$ cat src/rtl/jk_mod_counter_if.sv
// Control and status bundle for jk_mod_counter: count controls in,
// registered count, JK excitation and terminal/wrap flags out.
interface jk_mod_counter_if #(
   parameter int WIDTH = 4
);
   logic             en;
   logic             up;
   logic             load;
   logic [WIDTH-1:0] load_val;
   logic [WIDTH-1:0] q;
   logic [WIDTH-1:0] j_vec;
   logic [WIDTH-1:0] k_vec;
   logic             tc;
   logic             wrap;

   modport master (
      output en, up, load, load_val,
      input  q, j_vec, k_vec, tc, wrap
   );

   modport slave (
      input  en, up, load, load_val,
      output q, j_vec, k_vec, tc, wrap
   );
endinterface

$ cat src/rtl/jk_mod_counter.sv
// Modulo-N up/down counter built from JK stages: the desired next count is
// turned into per-bit J/K drives, and each bit then updates with JK rules.
module jk_mod_counter #(
   parameter int WIDTH  = 4,
   parameter int MODULO = 10
) (
   input logic              CP,
   input logic              n_rst,
   jk_mod_counter_if.slave  bus
);

   localparam logic [WIDTH-1:0] MAX_CNT = WIDTH'(MODULO - 1);
   localparam logic [WIDTH-1:0] ONE     = WIDTH'(1);
   localparam logic [WIDTH:0]   MOD_EXT = (WIDTH + 1)'(MODULO);

   logic [WIDTH-1:0] q_r;
   logic [WIDTH-1:0] nxt;
   logic [WIDTH-1:0] j;
   logic [WIDTH-1:0] k;
   logic             tc;
   logic             wrap_r;

   // NOTE: every variable written in always_comb gets a default on entry so
   // that no path leaves it unassigned and no latch is inferred.
   always_comb begin
      nxt = q_r;
      if (bus.load) begin
         nxt = ({1'b0, bus.load_val} >= MOD_EXT) ? MAX_CNT : bus.load_val;
      end else if (bus.en) begin
         if (bus.up) nxt = (q_r == MAX_CNT) ? '0 : q_r + ONE;
         else        nxt = (q_r == '0) ? MAX_CNT : q_r - ONE;
      end
   end

   // Excitation only ever sets or clears a bit that must change.
   assign j  = ~q_r & nxt;
   assign k  = q_r & ~nxt;
   assign tc = bus.en & ~bus.load & (bus.up ? (q_r == MAX_CNT) : (q_r == '0));

   // NOTE: sequential state uses non-blocking assignments so every stage
   // samples the pre-edge values, exactly like real flip-flops.
   always_ff @(posedge CP or negedge n_rst) begin
      if (!n_rst) begin
         q_r    <= '0;
         wrap_r <= 1'b0;
      end else begin
         for (int i = 0; i < WIDTH; i++) begin
            case ({j[i], k[i]})
               2'b10:   q_r[i] <= 1'b1;
               2'b01:   q_r[i] <= 1'b0;
               2'b11:   q_r[i] <= ~q_r[i];
               default: q_r[i] <= q_r[i];
            endcase
         end
         wrap_r <= tc;
      end
   end

   assign bus.q     = q_r;
   assign bus.j_vec = j;
   assign bus.k_vec = k;
   assign bus.tc    = tc;
   assign bus.wrap  = wrap_r;

endmodule

$ cat src/flat_wrapper.sv
// flat-port wrapper written by rule: the top's interface ports become plain ports
module jk_mod_counter_flat 
#(
   parameter int WIDTH  = 4,
   parameter int MODULO = 10
)
  (CP, n_rst, bus_en, bus_up, bus_load, bus_load_val, bus_q, bus_j_vec, bus_k_vec, bus_tc, bus_wrap);
  jk_mod_counter_if #(.WIDTH(WIDTH)) bus_i ();
  input logic CP;
  input logic n_rst;
  input wire logic [$bits(bus_i.en)-1:0] bus_en;
  input wire logic [$bits(bus_i.up)-1:0] bus_up;
  input wire logic [$bits(bus_i.load)-1:0] bus_load;
  input wire logic [$bits(bus_i.load_val)-1:0] bus_load_val;
  output wire logic [$bits(bus_i.q)-1:0] bus_q;
  output wire logic [$bits(bus_i.j_vec)-1:0] bus_j_vec;
  output wire logic [$bits(bus_i.k_vec)-1:0] bus_k_vec;
  output wire logic [$bits(bus_i.tc)-1:0] bus_tc;
  output wire logic [$bits(bus_i.wrap)-1:0] bus_wrap;
  assign bus_i.en = bus_en;
  assign bus_i.up = bus_up;
  assign bus_i.load = bus_load;
  assign bus_i.load_val = bus_load_val;
  assign bus_q = bus_i.q;
  assign bus_j_vec = bus_i.j_vec;
  assign bus_k_vec = bus_i.k_vec;
  assign bus_tc = bus_i.tc;
  assign bus_wrap = bus_i.wrap;
  jk_mod_counter #(.WIDTH(WIDTH), .MODULO(MODULO)) u_core (.CP(CP), .n_rst(n_rst), .bus(bus_i));
endmodule
$ cat config.mk
export PLATFORM = asap7
export DESIGN_NAME = jk_mod_counter_flat
export DESIGN_NICKNAME = d
export VERILOG_FILES = /design/src/rtl/jk_mod_counter_if.sv /design/src/rtl/jk_mod_counter.sv /design/src/flat_wrapper.sv
export SDC_FILE = /design/constraint.sdc
export NUM_CORES = 1
export LEC_CHECK = 0
export ABC_CLOCK_PERIOD_IN_PS = 201
export BUFFER_PORTS_ARGS = -buffer_cell BUFx2_ASAP7_75t_R
export CAP_MARGIN = 30
export CORE_MARGIN = 1
export CORE_UTILIZATION = 50
export CORNER = BC
export DETAILED_ROUTE_END_ITERATION = 10
export GPL_ROUTABILITY_DRIVEN = 0
export PLACE_DENSITY = 0.83
export SLEW_MARGIN = 10
export SYNTH_ARGS = -nofsm -noshare
export SYNTH_HDL_FRONTEND = slang
export SYNTH_SLANG_ARGS = --single-unit
export TNS_END_PERCENT = 10
$ cat constraint.sdc
# times in ps, capacitances in fF
create_clock -name CP -period 201 [get_ports CP]
set_input_delay 10.05 -clock CP [delete_from_list [all_inputs] [get_ports CP]]
set_output_delay 10.05 -clock CP [all_outputs]
set_load 2 [all_outputs]
==> After elaboration in Yosys (flattened, before gate mapping) <==
Cells that the tools add are included.
{ "word_totals": {"ff_bits": 5, "inputBits": 9, "output_inout_bits": 14, "word_cells": 48} }
{ "classes": {"n_addsub": 2, "n_lt_le_gt_ge": 1, "eq_ne": 13, "mux": 11, "bitwise_logic": 11, "n_reduce_logical": 5} }
{ "ops": {"columns": ["operator", "count"], "rows": [
  ["$mux W4", 6],
  ["$eq A2 B2 Y1 const B", 8],
  ["$pmux W1 S3", 4],
  ["$reduce_bool A3 Y1", 4],
  ["$and A4 B4 Y4", 2],
  ["$eq A2 B1 Y1 const B", 4],
  ["$not A4 Y4", 2],
  ["$not A1 Y1", 5],
  ["$add A4 B1 Y4 const B", 1],
  ["$eq A4 B4 Y1 const B", 1],
  ["$ge A4 B4 Y1 const B", 1],
  ["$logic_not A4 Y1", 1],
  ["$sub A4 B1 Y4 const B", 1],
  ["$and A1 B1 Y1", 2],
  ["$mux W1", 1]
]} }

==> Longest topological paths before layout <==
{ "depth": {"ltp_word": 9, "ltp_mapped": 6, "depth_no_buf": 4} }

==> Worst setup path before layout <==
No wires, ideal clock.
{ "synth_path": {"path_kind": "register to output", "from": "reg u_core.q_r[0] (netlist: u_core.bus.q[0])", "to": "out bus_j_vec[1]", "arrival_time_ps": 153.1, "required_ps": 191.0, "path_slack_ps": 37.8, "stages_incl_launch_ff": 7, "n_path_buf": 2, "path_cell_list": "DFFASRHQNx1 -> BUFx6f -> XNOR2x1 -> OR4x1 -> OA211x2 -> BUFx6f -> AND2x4"} }
{ "synth_between": {"elab_chain_cells": 6, "elab_cells_between_ends": 10, "cone_classes": "2 x add/sub; 1 x eq/ne; 5 x mux; 1 x bitwise; 1 x reduce/logical"} }
{ "synth_lines": {"columns": ["item", "line_no", "text"], "rows": [
  ["from (decl)", "jk_mod_counter.sv:16", "logic [WIDTH-1:0] q_r;"],
  ["from (signal, indexed assignment)", "jk_mod_counter.sv:51", "2'b11: q_r[i] <= ~q_r[i];"],
  ["from (signal, indexed assignment)", "jk_mod_counter.sv:52", "default: q_r[i] <= q_r[i];"],
  ["$sub A4 B1 Y4 (tied with other cells)", "jk_mod_counter.sv:31", "else nxt = (q_r == '0) ? MAX_CNT : q_r - ONE;"],
  ["$mux W4 (on tied branches)", "jk_mod_counter.sv:31, jk_mod_counter.sv:30", null],
  ["$mux W4 *", "jk_mod_counter.sv:30", "if (bus.up) nxt = (q_r == MAX_CNT) ? '0 : q_r + ONE;"],
  ["$mux W4 *", "jk_mod_counter.sv:29", "end else if (bus.en) begin"],
  ["$mux W4 *", "jk_mod_counter.sv:27", "if (bus.load) begin"],
  ["$and A4 B4 Y4 *", "jk_mod_counter.sv:36", "assign j = ~q_r & nxt;"],
  ["to (decl)", "flat_wrapper.sv:16", "output wire logic [$bits(bus_i.j_vec)-1:0] bus_j_vec;"]
]} }
Mark *: on every way between the ends. The rest lies on a longest branch, timed or not.

==> Worst setup path in the final report <==
Ends and elaborated chain as after synthesis.

==> flow_summary_export.csv <==
group,metric,value,unit
run_status,outcome,"finished, violations left",
run_status,violations,"negative setup slack",
routing,vias_per_cell,5.90,
synth,synth_cells,72,
clock_tree,clk_pin_slew,10,ps
clock_tree,clock_latency,27,ps
clock_tree,cts_sinks,5,
clock_tree,cts_buffer_depth,2,
clock_tree,cts_buffers,3,
pwr,powerDensity,16000,mW/mm²
routing,route.detailed.drc,0,
synth,synth_area_leader_cell,"DFFASRHQNx1",
sta,period_needed,203,ps
floorplanning,die_h,6.20,µm
routing,wire_per_inst,1.51,µm
flow_run,cap_violations,0,
synth,avgSynthCellArea,0.122,µm²
routing,wl_m4,31,µm
synth,synthTopCellsByArea,"DFFASRHQNx1, OA21x2, AND2x2",
floorplanning,coreArea,16.8,µm²
finish,fin_nets,116,
routing,wirelength_m2,67,µm
floorplanning,initial_core_util,0.523,
setup_path,max_stage_delay,45,ps
setup_path,required,191,ps
setup_path,crit_chain,"BUFx6f -> XNOR2x1 -> OR4x1 -> OA211x2 -> AND2x4 -> BUFx6f",
synth,async_flop_share,1.00,
setup_path,crit_path_top_delay_cell,"DFFASRHQNx1",
routing,ant_nets,0,
synth,synth-seq-cells,5,
min_path,hold_path_class,"input port to asynchronous set/reset pin",
setup_path,path_common_cell,"BUFx6f",
synth,synth-main-ff-cell,"DFFASRHQNx1",
synth,ys_seq_area_frac,0.215,
floorplanning,ios,23,
pwr,power_leakage,6.42,nW
place,hpwlAfterDp,154,µm
clock_tree,htree_num_levels,1,
sta,worst_slack,-1.52,ps
setup_path,path_class,"register to output port",
finish,fin_cells,136,
routing,vias,803,
floorplanning,dieArea,38.4,µm²
sta,hold_viol,0,
pwr,ir_worst_vdd,0.00338,V
routing,top_layer,"M5",
sta,worst_pin_slew,40.6,ps
setup_path,r2r_cells,5,
place,portBuffers,22,
sta,hold_ws,0.0979,ps
floorplanning,die_w,6.20,µm
sta,fin_crit_sh,1.01,
synth,synth_area,8.81,µm²
finish,area_growth_syn_to_layout,37.3,%
sta,slew_viol_final,0,
synth,yosys.area.top_type_share,0.215,
setup_path,crit_fanout,5,
routing,wl_m3,96,µm
synth,ys_warn_count,1,
place,dp.cells,124,
clock_tree,cts-root-buf,"BUFx2",
sta,setup_violations,3,
synth,synth.distinct_cells,30,
setup_path,start_kind,"register",
finish,diodes,0,
floorplanning,placementRows,15,
finish,drive_gt1_frac,0.547,
routing,wl,206,µm
grt,grt_overflow_total,0,
grt,grt_pass1_wl,339,µm
routing,drt_first_iter_violations,4,
sta,finalClockSkew,0.987,ps
sta,max-slew-margin-rel,0.873,
grt,first_global_vias,758,
sta,fmax,4.94,GHz
place,pre_cts_ws,16.5,ps
grt,grtUsageTotal,0.0747,
sta,timing.setup.tns,-2.91,ps
setup_path,cp_data_arrival_time,192,ps
routing,drt_first_pass_iters,2,
setup_path,endpoint_kind,"output port",
clock_tree,cts_tree,"done",
grt,grt_max_degree,12,
sta,rsz0062_at_grt,"true",
[report_power, final]
part	internal, mW	leakage, nW	switching (mW)
clock	0.0261	0.174	0.0176
sequential	0.0339	0.568	0.00479
combinational	0.0579	5.68	0.0529
[placed cells by master, fill, tap and decap left out, drive strengths merged, types with 2 or more instances in the layout]
| cell type | n |
|---|---|
| OA211 | 3 |
| AOI211 | 2 |
| TIEHI | 5 |
| INV | 10 |
| OA21 | 5 |
| XNOR2 | 3 |
| BUF | 38 |
| AOI221 | 2 |
| AO21 | 4 |
| AND4 | 2 |
| AND3 | 3 |
| DFFASRHQN | 5 |
| AO22 | 2 |
| AND5 | 2 |
| NAND2 | 3 |
| NOR2 | 4 |
| AND2 | 6 |
[final timing paths]
kind,from,end,slack [ps]
worst max-delay path,u_core.bus.q[0],bus_j_vec[1],-2
worst min-delay path,n_rst,u_core.bus.q[2],0.1
worst max register to register,u_core.bus.q[0],u_core.bus.q[3],37
worst min register to register,u_core.bus.q[2],u_core.bus.q[2],79
max in group asynchronous,n_rst,u_core.bus.q[3],189
min in group CP,bus_load_val[2],u_core.bus.q[2],14
[sequential cells by signal, indices dropped and copies added (netlist names)]
register         flops
u_core.bus.q         4
u_core.bus.wrap      1
[kinds of logic after synthesis]
kind of cell    synth area share
flops                      0.215
simple gates               0.253
buf+inv                    0.147
compound gates             0.323
other cells              0.00497
xor+xnor                  0.0563
[critical path: cells and delay by family, from the launching register on]
family,cells,cell delay (ps)
XOR/XNOR,1,17
flip-flops,1,45
AO/OA/AOI/OAI,1,32
buffers and inverters,2,30
AND/OR/NAND/NOR,2,41
[Yosys cell counts, types with 3 or more instances]
library cell  count
INVx1             9
AND2x2            5
DFFASRHQNx1       5
OA21x2            5
AO21x1            4
AND3x1            3
BUFx3             3
BUFx6f            3
NAND2x1           3
NOR2x1            3
OA211x2           3
[metal layers]
metal  up-vias  track usage
M6           0            0
M7           -            0
M2         413        0.144
M1         311            -
M4          17       0.0480
M3          62        0.146
M5           0       0.0300
[final cells by class]
| type | instances | area (µm²) |
|---|---|---|
| tie | 5 | 0.219 |
| tap | 30 | 0.875 |
| multi-input combinational | 48 | 5.57 |
| inverter | 10 | 0.452 |
| clock buffer | 4 | 0.292 |
| fill | 93 | 4.75 |
| timing repair buffer | 34 | 2.78 |
| sequential | 5 | 1.90 |
[per-stage QoR]
step | area (µm²) | utilization | total power [mW]
after floorplan | 8.98 | - | 0.118
after global placement | 11.0 | 0.651 | 0.135
after detailed placement | 11.0 | 0.651 | 0.136
after CTS | 12.1 | 0.716 | 0.192
after global routing | 12.1 | 0.718 | 0.199
final | 12.1 | 0.718 | 0.193
[what timing repair did]
item	4_1_cts	5_1_grt
setup endpoints to repair	5	5
gates cloned	0	0
resized for setup	3	2
hold buffers	2	0
endpoints found under the hold margin	5	0
pin swaps	5	4
setup buffers	6	0
Power figures use the tool's default switching activity.
